===== config.mk =====
export PLATFORM = ihp-sg13g2
export DESIGN_NAME = cpu_debug_ctrl
export DESIGN_NICKNAME = d
export VERILOG_FILES = /design/src/rtl/cpu_debug_ctrl.sv
export SDC_FILE = /design/constraint.sdc
export NUM_CORES = 1
export LEC_CHECK = 0
export ABC_AREA = 1
export BUFFER_PORTS_ARGS = -buffer_cell sg13g2_buf_4
export CAP_MARGIN = 15
export CORE_MARGIN = 20
export CORE_UTILIZATION = 44
export CTS_CLUSTER_DIAMETER = 30
export DETAILED_ROUTE_END_ITERATION = 7
export HOLD_SLACK_MARGIN = 0.05
export PLACE_DENSITY = 0.78
export REMOVE_ABC_BUFFERS = 1
export SLEW_MARGIN = 20
export SYNTH_ARGS = -nofsm -noshare
export SYNTH_HDL_FRONTEND = slang
export SYNTH_SLANG_ARGS = --single-unit

===== constraint.sdc =====
create_clock -name clk -period 0.9 [get_ports clk]
set_input_delay 0.09 -clock clk [delete_from_list [all_inputs] [get_ports clk]]
set_output_delay 0.09 -clock clk [all_outputs]
set_load 0.1 [all_outputs]

===== src/rtl/cpu_debug_ctrl.sv =====
// cpu_debug_ctrl: run/halt/single-step controller with PC breakpoint for the
// 4-bit core, plus a data-memory arbiter that lets a host debug port read and
// write the 16x4 data memory while the core is halted.
`timescale 1ns/1ps
module cpu_debug_ctrl #(
    parameter int PM_AW  = 8,
    parameter int DM_AW  = 4,
    parameter int DM_DW  = 4,
    parameter int STEP_W = 8
) (
    input  logic              clk,
    input  logic              reset_n,
    input  logic              host_run,
    input  logic              host_halt,
    input  logic              host_step,
    input  logic [STEP_W-1:0] step_count,
    input  logic              bp_en,
    input  logic [PM_AW-1:0]  bp_addr,
    input  logic [PM_AW-1:0]  pm_address,
    output logic              cpu_en,
    output logic              halted,
    output logic              bp_hit,
    input  logic [DM_AW-1:0]  cpu_dm_addr,
    input  logic [DM_DW-1:0]  cpu_dm_data,
    input  logic              cpu_dm_wren,
    input  logic              host_req,
    input  logic              host_we,
    input  logic [DM_AW-1:0]  host_addr,
    input  logic [DM_DW-1:0]  host_wdata,
    output logic              host_gnt,
    output logic              host_ack,
    output logic [DM_DW-1:0]  host_rdata,
    input  logic [DM_DW-1:0]  dm_q,
    output logic [DM_AW-1:0]  dm_addr,
    output logic [DM_DW-1:0]  dm_data,
    output logic              dm_wren
);

    localparam logic [2:0] S_HALT  = 3'd0;
    localparam logic [2:0] S_RUN   = 3'd1;
    localparam logic [2:0] S_STEP  = 3'd2;
    localparam logic [2:0] S_H_ACC = 3'd3;
    localparam logic [2:0] S_H_ACK = 3'd4;

    localparam logic [STEP_W-1:0] STEP_ONE = {{(STEP_W-1){1'b0}}, 1'b1};

    logic [2:0]        state;
    logic [STEP_W-1:0] step_cnt;
    logic              bp_skip;
    logic              bp_match;
    logic              executing;

    // bp_skip masks the breakpoint for the first instruction after a resume,
    // so the instruction that caused the halt can actually execute.
    assign bp_match  = bp_en && (pm_address == bp_addr) && !bp_skip;
    assign executing = (state == S_RUN) || (state == S_STEP);
    assign cpu_en    = executing && !bp_match;
    assign halted    = (state == S_HALT) || (state == S_H_ACC) || (state == S_H_ACK);
    assign host_gnt  = (state == S_H_ACC);
    assign host_ack  = (state == S_H_ACK);

    // Memory port mux: the host owns the memory only in H_ACC; core writes are gated by cpu_en.
    always_comb begin
        dm_addr = cpu_dm_addr;
        dm_data = cpu_dm_data;
        dm_wren = cpu_dm_wren && cpu_en;
        if (state == S_H_ACC) begin
            dm_addr = host_addr;
            dm_data = host_wdata;
            dm_wren = host_we;
        end
    end

    // Control FSM: command acceptance in HALT, step counting, breakpoint halts and host accesses.
    always_ff @(posedge clk or negedge reset_n) begin
        if (!reset_n) begin
            state      <= S_HALT;
            step_cnt   <= '0;
            bp_hit     <= 1'b0;
            bp_skip    <= 1'b0;
            host_rdata <= '0;
        end else begin
            case (state)
                S_HALT: begin
                    if (host_req) begin
                        state <= S_H_ACC;
                    end else if (host_step && (step_count != '0)) begin
                        state    <= S_STEP;
                        step_cnt <= step_count;
                        bp_hit   <= 1'b0;
                    end else if (host_run) begin
                        state  <= S_RUN;
                        bp_hit <= 1'b0;
                    end
                end
                S_RUN, S_STEP: begin
                    if (bp_match) begin
                        state    <= S_HALT;
                        bp_hit   <= 1'b1;
                        bp_skip  <= 1'b1;
                        step_cnt <= '0;
                    end else begin
                        bp_skip <= 1'b0;
                        if (state == S_STEP) begin
                            step_cnt <= step_cnt - STEP_ONE;
                        end
                        if ((state == S_STEP) && (step_cnt == STEP_ONE)) begin
                            state <= S_HALT;
                        end else if (host_halt) begin
                            state <= S_HALT;
                        end
                    end
                end
                S_H_ACC: begin
                    host_rdata <= dm_q;
                    state      <= S_H_ACK;
                end
                S_H_ACK: begin
                    state <= S_HALT;
                end
                default: begin
                    state <= S_HALT;
                end
            endcase
        end
    end

endmodule

== Word level (Yosys, flattened, before mapping) ==
Cells that the tools add are included.

* Input port bits: 53
* Bits in registers: 17
* Logic and storage cells: 58
* Output and inout port bits: 18

* Multiplexer cells: 21
* Add/subtract/negate cells: 1
* Equal/unequal tests: 13
* Reductions and logical operators: 18

{| class="wikitable"
|+ Operators by type and width
! operator !! number
|-
| two-way mux 8 bit || 4
|-
| two-way mux 3 bit || 6
|-
| case mux 8 bit (2 select lines) || 1
|-
| case mux 3 bit (3 select lines) || 1
|-
| == test 8 x 1 -> 1 bit (second input constant) || 1
|-
| == test 8 bit || 1
|-
| two-way mux 4 bit || 2
|-
| AND reduction 4 bit || 2
|-
| nonzero test 8 bit || 1
|-
| subtractor 8 x 1 -> 8 bit (second input constant) || 1
|-
| == test 3 x 2 -> 1 bit (second input constant) || 2
|-
| logical AND 1 bit || 6
|-
| two-way mux 1 bit || 6
|-
| != test 2 bit (second input constant) || 2
|-
| != test 4 x 3 -> 1 bit (second input constant) || 1
|-
| != test 4 bit (second input constant) || 1
|-
| == test 3 x 1 -> 1 bit (second input constant) || 1
|-
| == test 3 bit (second input constant) || 1
|-
| logical NOT 3 bit || 1
|-
| logical OR 1 bit || 3
|-
| != test 3 x 2 -> 1 bit (second input constant) || 1
|-
| != test 3 bit (second input constant) || 1
|-
| logical NOT 1 bit || 2
|-
| != test 2 x 1 -> 1 bit (second input constant) || 1
|-
| other kinds (4) || 4
|}

== Logic depth before layout (Yosys ltp) ==
Gate-level depths: netlist of run 1.

* Word-level depth: 7
* Gate-level depth with buffers: 11
* Mapped depth without buffers: 10

== Worst setup path after synthesis of run 1 ==
Ideal clock, no wire load.

* Path type: register -> output
* From: reg state[2]
* To: out dm_wren
* Path slack: -0.451 ns
* Cell stages (with the launch flop): 6
* Data arrival time: 1.261 ns
* Cell sequence: dfrbpq_1 -> a21oi_1 -> inv_1 -> nor2_2 -> nand2_1 -> o21ai_1

* Word-level cells in the longest chain between the ends: 5
* Elaborated cells between the ends (all ways): 7

{| class="wikitable"
|+ Ends and longest elaborated chain
! item !! RTL line !! RTL
|-
| from (decl) || 47 || <nowiki>logic [2:0] state;</nowiki>
|-
| from (signal assigned) || 77 || <nowiki>state <= S_HALT;</nowiki>
|-
| from (signal assigned) || 86 || <nowiki>state <= S_H_ACC;</nowiki>
|-
| from (signal assigned) || 88 || <nowiki>state <= S_STEP;</nowiki>
|-
| == test 3 x 1 -> 1 bit / == test 3 x 2 -> 1 bit (equally long branches) || 56 || <nowiki>assign executing = (state == S_RUN) || (state == S_STEP);</nowiki>
|-
| logical OR 1 bit || 56 ||
|-
| logical AND 1 bit || 57 || <nowiki>assign cpu_en = executing && !bp_match;</nowiki>
|-
| logical AND 1 bit || 66 || <nowiki>dm_wren = cpu_dm_wren && cpu_en;</nowiki>
|-
| two-way mux 1 bit * || 67 || <nowiki>if (state == S_H_ACC) begin</nowiki>
|-
| to (decl) || 36 || <nowiki>output logic dm_wren</nowiki>
|}

Every way passes the cells marked *; elsewhere a longest branch is shown, timed or not.

== Final worst setup path of run 1 ==
* From: reg bp_skip
* To: reg state[0]

* Word-level cells in the longest chain between the ends: 4
* Elaborated cells between the ends (all ways): 6

{| class="wikitable"
|+ Ends and longest elaborated chain
! item !! RTL line !! RTL
|-
| from (decl) || 49 || <nowiki>logic bp_skip;</nowiki>
|-
| from (signal assigned) || 80 || <nowiki>bp_skip <= 1'b0;</nowiki>
|-
| from (signal assigned) || 100 || <nowiki>bp_skip <= 1'b1;</nowiki>
|-
| from (signal assigned) || 103 || <nowiki>bp_skip <= 1'b0;</nowiki>
|-
| logical NOT 1 bit * || 55 || <nowiki>assign bp_match = bp_en && (pm_address == bp_addr) && !bp_skip;</nowiki>
|-
| logical AND 1 bit * || 55 ||
|-
| two-way mux 3 bit / != test 4 bit (equally long branches) || - ||
|-
| case mux 3 bit (3 select lines) / AND reduction 2 bit (equally long branches) || - ||
|-
| to (signal assigned) || 86 ||
|-
| to (signal assigned) || 88 ||
|-
| to (signal assigned) || 98 || <nowiki>state <= S_HALT;</nowiki>
|}

Marks and branches as above.
A chain may end at the register's enable or synchronous reset.

==> impl_metrics.env, run 1 <==
export IMPL_synth_seq_area_share=0.341
export IMPL_worstMarginPinSlew_ns=0.235
export IMPL_area_growth_pct=78.3
export IMPL_yosysWarnings=1
export IMPL_cts_inserted_buffers=5
export IMPL_synth_avg_cell_area_sq_um=12.8
export IMPL_rsz0062_at_grt="yes"
export IMPL_synth_cells=190
export IMPL_grt_pass1_vias=1680
export IMPL_violations="setup timing"
export IMPL_drv_fanout=0
export IMPL_clock_skew_ns=0.00511
export IMPL_cpMostUsedCell="nand2_2"
export IMPL_cts_hold_buf=0
export IMPL_max_freq_mhz=842
export IMPL_boundaryPins=71
export IMPL_fin_nets=372
export IMPL_crit_path_max_fanout=4
export IMPL_fill_cells=169
export IMPL_grt_max_degree=9
export IMPL_final_cell_mix="buf_4 (63), nand2_1 (45), buf_1 (37)"
export IMPL_synth_area_leaders="dfrbpq_1 (34%), nand2_1 (18%), mux2_1 (8.9%)"
export IMPL_wl_metal4_um=1020
export IMPL_route_detailed_drc=0
export IMPL_dpl_cell_count=298
export IMPL_htree_levels=2
export IMPL_total_leakage_power_uw=0.0957
export IMPL_metal2_length_um=4430
export IMPL_p_per_area_mw_per_mm2=1540
export IMPL_numPortBuffers=70
export IMPL_dp_hpwl_um=5520
export IMPL_multi_input_area_sq_mm=0.00153
export IMPL_instances_no_fill=320
export IMPL_ir_worst_vdd_mv=28.8
export IMPL_crit_arrival_ns=1.26
export IMPL_cpMaxStageDelayCell="dfrbpq_2"
export IMPL_worst_hold_slack_ns=0.0906
export IMPL_period_minus_slack_ns=1.19
export IMPL_synth_area_sq_mm=0.00244
export IMPL_clock_path_buffers=2
export IMPL_drtPass1Iterations=4
export IMPL_cts_tree="built"
export IMPL_dpl_instance_area_sq_mm=0.00373
export IMPL_worstPathCellList="inv_4, nand2_2, nor2_2, nand2_2, nor2_2, nand3_1, buf_2, buf_2, nand3_1, nand2_2, nand2_2, nand2_1"
export IMPL_antenna_cells=0
export IMPL_numClockSinks=17
export IMPL_cts_root_buf="buf_4"
export IMPL_r2r_end="state[0]$_DFFE_PN0P_"
export IMPL_endpoint_kind="register"
export IMPL_grt_pass1_wl_um=11300
export IMPL_ys_seq_elements=17
export IMPL_rows=18
export IMPL_hp_class="in2async"
export IMPL_die_height_um=114
export IMPL_worstRegToRegCells=12
export IMPL_drv_cap=0
export IMPL_layout_commonest_cell="buf_4"
export IMPL_clk_latency_ns=0.19
export IMPL_cp_num_buf_inv=3
export IMPL_yosys_area_top_type="dfrbpq_1"
export IMPL_layout_setup_ws_ns=-0.288
export IMPL_grt_overflow=0
export IMPL_r2r_setup_slack_ns=-0.29
export IMPL_slowest_delay_ns=0.20
export IMPL_clk_pin_slew_ns=0.04
export IMPL_avgRoutedWirePerCell_um=28.0
export IMPL_synth_cell_types=25
export IMPL_vias=1797
export IMPL_drtAntennaViolNets=0
export IMPL_coreArea_sq_mm=0.00503
export IMPL_seq_area_sq_um=840
export IMPL_grt_total_usage=0.0806
export IMPL_drive_gt1_frac=0.459
export IMPL_criticalPathCategory="reg2reg"
export IMPL_slew_headroom=0.906
export IMPL_slew_viol_final=0
export IMPL_finalCritPeriodShare=1.32
export IMPL_antenna_found_initial=0
export IMPL_status="finished with violations"
export IMPL_wl_metal3_um=3480
export IMPL_design_area_sq_mm=0.00435
export IMPL_cpLargestDelayFamily="simple AND/OR/NAND/NOR gates"
export IMPL_gp_congestion=0.507
export IMPL_regToRegStartpoint="bp_skip$_DFFE_PN0P_"
export IMPL_synth_top_area_share=0.341
export IMPL_initial_utilization=0.485
export IMPL_fp_dieArea_sq_mm=0.0131
export IMPL_finalSetupViolations=29
export IMPL_finalWirelength_um=8950
export IMPL_start_kind="register"
export IMPL_die_w_um=114
export IMPL_worstPathRequired_ns=0.97
export IMPL_highest_layer="Metal5"
export IMPL_tapCellCount=0
export IMPL_setup_tns_ns=-6.27
export IMPL_hold_viol=0
export IMPL_dr_first_iter_drc_count=132
export IMPL_routed_via_density=5.62
## layout make-up
type,count,area share
clock buffers,5,0.0167
clock inverters,3,0.00375
inverters,19,0.0275
multi-input cells,150,0.352
flip-flops and latches,17,0.193
repair buffers,126,0.407
## per-stage QoR
step	util	total power, uW	setup WS, ns
after detailed placement	0.742	5060	-0.185
after CTS	0.834	6100	-0.205
after floorplan	-	3960	-0.827
after global placement	0.742	5010	-0.137
after global routing	0.865	7050	-0.358
final	0.865	6680	-0.288
## what timing repair did
action / 4_1_cts / 5_1_grt
pin swaps: 9 / 14
endpoints found under the setup margin: 28 / 29
gates resized for setup: 38 / 28
setup buffers: 13 / 3
## cells by family after synthesis
logic type,Yosys count,share of synthesized area
compound gates,9,0.0357
xor+xnor,8,0.0476
buf+inv,23,0.0691
simple gates,121,0.417
mux,12,0.0892
flops,17,0.341
## worst max path at each step
stage	start	end	slack, ns	depth (start not counted)
final	bp_skip$_DFFE_PN0P_	state[0]$_DFFE_PN0P_	-0.29	12
after global routing	bp_skip$_DFFE_PN0P_	dm_wren	-0.36	9
after CTS	state[0]$_DFFE_PN0P_	dm_data[0]	-0.20	5
after detailed placement	bp_skip$_DFFE_PN0P_	bp_hit$_DFFE_PN0P_	-0.18	10
after global placement	pm_address[2]	step_cnt[6]$_DFFE_PN0P_	-0.14	11
after floorplan	state[1]$_DFFE_PN0P_	dm_wren	-0.83	4
## where the power goes
group / internal [uW] / switching [uW] / total [uW]
logic: 1960 / 2570 / 4530
clock network: 215 / 218 / 432
registers: 1530 / 197 / 1730
## Yosys cell counts
cell type  instances
nor2b_1            2
nor3_1             4
xnor2_1            8
nor4_1             1
nand2_2            5
mux2_1            12
o21ai_1            5
nor2b_2            4
a21oi_2            1
buf_8              1
nand2b_1           8
nor3_2             1
buf_2              1
inv_2              3
nand2_1           62
nand3_1           15
buf_4              1
buf_1              1
nor2_1            10
inv_1             15
dfrbpq_1          17
a21oi_1            3
nand3b_1           1
inv_4              1
nor2_2             8
## state kept, by name, summed over array words and instances (netlist names)
signal      flops
step_cnt        8
host_rdata      4
state           3
bp_hit          1
bp_skip         1
## layer usage
layer | up-vias | GRT usage
Metal1 | 871 | -
Metal3 | 119 | 0.115
Metal5 | - | 0
Metal2 | 804 | 0.220
Metal4 | 3 | 0.000747
No activity file was read; power rests on OpenSTA's default activity.
==> run 2: changes to the inputs <==
--- a/config.mk
+++ b/config.mk
@@ -17,2 +17,3 @@
 export REMOVE_ABC_BUFFERS = 1
+export SKIP_LAST_GASP = 1
 export SLEW_MARGIN = 20
==> constraint.sdc (replaced) <==
create_clock -name clk -period 0.9 [get_ports clk]
set_input_delay 0.225 -clock clk [delete_from_list [all_inputs] [get_ports clk]]
set_output_delay 0.225 -clock clk [all_outputs]
set_load 0.1 [all_outputs]
==> run 2 against run 1 <==
Net effect: the flow still finishes with violations (setup timing); critical endpoint is now dm_addr[0]; worst setup slack got worse by 0.17 ns; largest cell class unchanged; sequential share of layout area is essentially flat; clock skew is 0.0033 ns higher; via count decreased by 3.6%; highest routed layer unchanged.
==> impl_metrics.env, run 2 (same netlist as run 1, synthesis figures left out) <==
export IMPL_rsz0062_at_grt="yes"
export IMPL_slew_headroom=0.917
export IMPL_antenna_found_initial=0
export IMPL_worstPathRequired_ns=0.67
export IMPL_dpl_cell_count=304
export IMPL_regToRegStartpoint="bp_skip$_DFFE_PN0P_"
export IMPL_final_cell_mix="buf_4 (62), nand2_1 (48), buf_1 (37)"
export IMPL_top_register="step_cnt"
export IMPL_total_leakage_power_uw=0.0962
export IMPL_routed_via_density=5.43
export IMPL_total_power_uw=6480
export IMPL_pre_cts_slack_ns=-0.295
export IMPL_slew_viol_final=0
export IMPL_boundaryPins=71
export IMPL_route_detailed_drc=0
export IMPL_drv_fanout=0
export IMPL_dp_hpwl_um=5470
export IMPL_crit_arrival_ns=1.13
export IMPL_grt_pass1_vias=1556
export IMPL_utilization=0.861
export IMPL_largest_register_ffs=8
export IMPL_crit_path_max_fanout=5
export IMPL_ir_worst_vdd_mv=32.2
export IMPL_clock_path_buffers=2
export IMPL_fin_nets=371
export IMPL_area_growth_pct=77.5
export IMPL_max_freq_mhz=737
export IMPL_drive_gt1_frac=0.429
export IMPL_min_path_cells=2
export IMPL_clk_latency_ns=0.19
export IMPL_rows=18
export IMPL_vias=1732
export IMPL_cts_inserted_buffers=5
export IMPL_cpMaxStageDelayCell="dfrbpq_2"
export IMPL_numClockSinks=17
export IMPL_grt_max_degree=9
export IMPL_numPortBuffers=70
export IMPL_tapCellCount=0
export IMPL_initial_utilization=0.485
export IMPL_grt_total_usage=0.0736
export IMPL_cpMostUsedCell="buf_8"
export IMPL_endpoint_kind="output pin"
export IMPL_criticalPathCategory="reg2out"
export IMPL_antenna_cells=0
export IMPL_hp_class="in2reg"
export IMPL_start_kind="register"
export IMPL_min_from="dm_q[0]"
export IMPL_cts_tree="built"
export IMPL_worstRegToRegCells=11
export IMPL_busiest_layer="Metal2"
export IMPL_grtUsagemetal4=0
export IMPL_largest_registers="step_cnt: 8 flops, host_rdata: 4 flops, state: 3 flops"
export IMPL_coreArea_sq_mm=0.00503
export IMPL_p_per_area_mw_per_mm2=1500
export IMPL_avgRoutedWirePerCell_um=26.0
export IMPL_period_minus_slack_ns=1.36
export IMPL_cts_hold_buf=0
export IMPL_layout_commonest_cell="buf_4"
export IMPL_worstPathCellList="inv_2, nor3_2, buf_2, buf_8, mux2_1, buf_8"
export IMPL_hold_path_end="host_rdata[0]$_DFFE_PN0P_"
export IMPL_finalCritPeriodShare=1.51
export IMPL_die_w_um=114
export IMPL_grt_util_metal2=0.181
export IMPL_grt_overflow=0
export IMPL_layout_setup_ws_ns=-0.457
export IMPL_clk_pin_slew_ns=0.04
export IMPL_drtPass1Iterations=4
export IMPL_r2r_end="bp_hit$_DFFE_PN0P_"
export IMPL_hold_viol=0
export IMPL_instances_no_fill=319
export IMPL_htree_levels=2
export IMPL_cts_root_buf="buf_4"
export IMPL_worstMarginPinSlew_ns=0.207
export IMPL_slowest_delay_ns=0.23
export IMPL_cp_num_buf_inv=4
export IMPL_violations="setup timing"
export IMPL_grt_pass1_wl_um=10300
export IMPL_r2r_setup_slack_ns=-0.32
export IMPL_grt_util_metal3=0.120
export IMPL_dr_first_iter_drc_count=188
export IMPL_finalWirelength_um=8300
export IMPL_die_height_um=114
export IMPL_drtAntennaViolNets=0
export IMPL_drv_cap=0
export IMPL_fp_dieArea_sq_mm=0.0131
export IMPL_gp_congestion=0.517
export IMPL_clock_skew_ns=0.00836
export IMPL_cpLargestDelayFamily="buffers and inverters"
export IMPL_finalSetupViolations=29
export IMPL_status="finished with violations"
[run 2: area by class of cell]
cell class,count,area [sq um]
Timing Repair Buffer,125,1780
Multi-Input combinational cell,150,1500
Sequential cell,17,838
Fill cell,174,699
Inverter,19,122
Clock buffer,5,72.6
Clock inverter,3,16.3
[run 2: layer usage]
metal,share of wire,routed length [um],vias to the layer above
Metal1,-,-,873
Metal2,0.51,4210,764
Metal3,0.43,3560,93
Metal4,0.065,537,2
Metal5,0.00036,3,-
[run 2: power breakdown]
part | internal (uW) | total (uW) | switching, uW
Sequential | 1530 | 1710 | 185
Combinational | 1890 | 4340 | 2450
Clock | 215 | 427 | 213
Total | 3630 | 6480 | 2850
[run 2: what timing repair did]
item | in CTS | in global routing
gates resized for setup | 15 | 41
setup endpoints to repair | 29 | 29
setup buffers | 3 | 6
pin swaps | 2 | 11
[run 2: how the worst max path moves through the flow]
stage	start	endpoint	depth (start not counted)
global route	state[0]$_DFFE_PN0P_	dm_addr[0]	6
global placement	pm_address[1]	dm_wren	10
finish	state[0]$_DFFE_PN0P_	dm_addr[0]	6
CTS	bp_skip$_DFFE_PN0P_	dm_wren	9
floorplan	state[1]$_DFFE_PN0P_	dm_wren	4
detailed placement	pm_address[1]	dm_wren	10
[run 2: metrics by stage]
stage	hold WS (ns)	setup TNS [ns]	area (sq um)
2_1_floorplan	0.271	-15.57	2390
4_1_cts	0.233	-6.51	3990
5_1_grt	0.224	-10.88	4330
3_3_place_gp	0.283	-4.55	3790
6_report	0.232	-8.90	4330
3_5_place_dp	0.286	-4.94	3790
==> run 3: changes to the inputs <==
- PLACE_DENSITY: 0.78 -> 0.77
==> run 3 against run 2 <==
Net effect: wire length is 7.9% higher; largest power group unchanged; the run still ends with setup timing unresolved; cell count increased by 1.3%; count of clock-buffer cells in the layout did not move; combinational power increased by 5%; hold slack improved by 0.0089 ns; sequential share of layout area decreased by 0.28 points; cell area rose by 1.5%; flip-flop and latch count is the same; maximum frequency fell by 1.1%; total power increased by 2.8%; clock skew decreased by 0.00061 ns; die area did not move.
==> impl_metrics.env, run 3 (same netlist as run 1, synthesis figures left out) <==
export IMPL_grt_pass1_wl_um=10500
export IMPL_slew_viol_final=0
export IMPL_worstRegToRegCells=14
export IMPL_largest_registers="step_cnt: 8 flops, host_rdata: 4 flops, state: 3 flops"
export IMPL_clock_skew_ns=0.00775
export IMPL_min_from="dm_q[0]"
export IMPL_top_register="step_cnt"
export IMPL_drive_gt1_frac=0.443
export IMPL_numPortBuffers=70
export IMPL_slew_headroom=0.911
export IMPL_crit_arrival_ns=1.15
export IMPL_endpoint_kind="output pin"
export IMPL_cts_inserted_buffers=5
export IMPL_violations="setup timing"
export IMPL_rsz0062_at_grt="yes"
export IMPL_worstPathRequired_ns=0.67
export IMPL_area_growth_pct=80.1
export IMPL_initial_utilization=0.485
export IMPL_p_per_area_mw_per_mm2=1510
export IMPL_power_frac_comb=0.682
export IMPL_p_sw_frac=0.443
export IMPL_grt_total_usage=0.0738
export IMPL_design_area_sq_mm=0.00439
export IMPL_antenna_found_initial=0
export IMPL_ir_worst_vdd_mv=22.5
export IMPL_grt_overflow=0
export IMPL_fill_cells=167
export IMPL_power_frac_seq=0.255
export IMPL_numClockSinks=17
export IMPL_coreArea_sq_mm=0.00503
export IMPL_pre_cts_slack_ns=-0.325
export IMPL_criticalPathCategory="reg2out"
export IMPL_cts_root_buf="buf_4"
export IMPL_clk_pin_slew_ns=0.05
export IMPL_utilization=0.874
export IMPL_hold_path_end="host_rdata[0]$_DFFE_PN0P_"
export IMPL_p_switching_uw=2950
export IMPL_setup_tns_ns=-9.17
export IMPL_die_w_um=114
export IMPL_tapCellCount=0
export IMPL_cts_tree="built"
export IMPL_fin_nets=375
export IMPL_routed_via_density=5.66
export IMPL_drtAntennaViolNets=0
export IMPL_drv_cap=0
export IMPL_htree_levels=2
export IMPL_avgRoutedWirePerCell_um=27.7
export IMPL_layout_setup_ws_ns=-0.473
export IMPL_dp_hpwl_um=5680
export IMPL_rows=18
export IMPL_instances_no_fill=323
export IMPL_drv_fanout=0
export IMPL_clock_power_share=0.063
export IMPL_drtPass1Iterations=4
export IMPL_worstMarginPinSlew_ns=0.223
export IMPL_dr_first_iter_drc_count=239
export IMPL_clk_latency_ns=0.19
export IMPL_regToRegStartpoint="bp_skip$_DFFE_PN0P_"
export IMPL_die_height_um=114
export IMPL_min_path_cells=2
export IMPL_r2r_setup_slack_ns=-0.40
export IMPL_dpl_cell_count=303
export IMPL_boundaryPins=71
export IMPL_hold_viol=0
export IMPL_gp_congestion=0.513
export IMPL_vias=1829
export IMPL_finalCritPeriodShare=1.53
export IMPL_intPower_uw=3710
export IMPL_dpl_instance_area_sq_mm=0.00378
export IMPL_r2r_end="step_cnt[3]$_DFFE_PN0P_"
export IMPL_max_freq_mhz=728
export IMPL_grt_pass1_vias=1614
export IMPL_total_leakage_power_uw=0.0947
export IMPL_hp_class="in2reg"
export IMPL_grt_max_degree=9
export IMPL_fp_dieArea_sq_mm=0.0131
export IMPL_antenna_cells=0
export IMPL_final_cell_mix="buf_4 (62), nand2_1 (44), buf_1 (39)"
export IMPL_finalWirelength_um=8960
export IMPL_layout_commonest_cell="buf_4"
export IMPL_route_detailed_drc=0
export IMPL_largest_register_ffs=8
export IMPL_finalSetupViolations=29
export IMPL_clock_path_buffers=2
export IMPL_cp_startpoint="bp_skip$_DFFE_PN0P_"
export IMPL_start_kind="register"
export IMPL_period_minus_slack_ns=1.37
export IMPL_crit_path_max_fanout=2
export IMPL_status="finished with violations"
run 3: cell count changes in the layout (fill, tap and decap cells not counted):
cell,previous run,this run
buf_1,37,39
nor3_2,1,2
nor3_1,4,3
nand2_1,48,44
a21oi_1,2,3
buf_2,9,10
nand2_2,19,23
a21oi_2,2,1
buf_8,18,19
run 3: power by group through the flow:
stage	sequential [uW]	clock, uW	combinational [uW]
after floorplan	1970	0	1990
final	1700	418	4540
after global routing	1720	460	4780
after CTS	1670	411	3700
after detailed placement	1670	0	3440
after global placement	1660	0	3390
run 3: worst max path at each step:
stage,endpoint,slack (ns),depth (start not counted)
floorplan,dm_wren,-0.96,4
finish,dm_wren,-0.47,9
global placement,dm_wren,-0.31,8
CTS,dm_wren,-0.36,9
detailed placement,step_cnt[7]$_DFFE_PN0P_,-0.33,10
global route,dm_wren,-0.54,9
run 3: stage by stage:
stage          power [uW]  hold WS [ns]
3_3_place_gp         5050         0.283
4_1_cts              5790         0.240
2_1_floorplan        3960         0.271
6_report             6660         0.240
5_1_grt              6950         0.229
3_5_place_dp         5110         0.291
run 3: routing by layer:
layer	wire length, um	vias up	global-route usage
Metal4	662	0	0
Metal2	4710	846	0.185
Metal1	-	880	-
Metal3	3580	103	0.118
Metal5	0	-	0
run 3: layout make-up:
| cell class | count | area, sq um | area share |
|---|---|---|---|
| clock inverter | 3 | 16.3 | 0.00372 |
| timing repair buffer | 129 | 1830 | 0.417 |
| multi-input combinational | 150 | 1520 | 0.345 |
| sequential | 17 | 838 | 0.191 |
| inverter | 19 | 122 | 0.0277 |
| clock buffer | 5 | 72.6 | 0.0165 |
run 3: critical path, cell delays in order, from the launching register on:
cell      delay [ns]
dfrbpq_2        0.20
inv_4           0.03
nand2_2         0.05
nor2_2          0.07
nand2_2         0.07
nor2_2          0.08
nand3_1         0.12
nand2_2         0.07
o21ai_1         0.12
buf_8           0.14
run 3: timing repair:
| item | in CTS | in global routing |
|---|---|---|
| hold buffers | 0 | 0 |
| pin swaps | 2 | 20 |
| setup endpoints to repair | 25 | 29 |
| setup buffers | 6 | 9 |
| gates resized for setup | 22 | 38 |
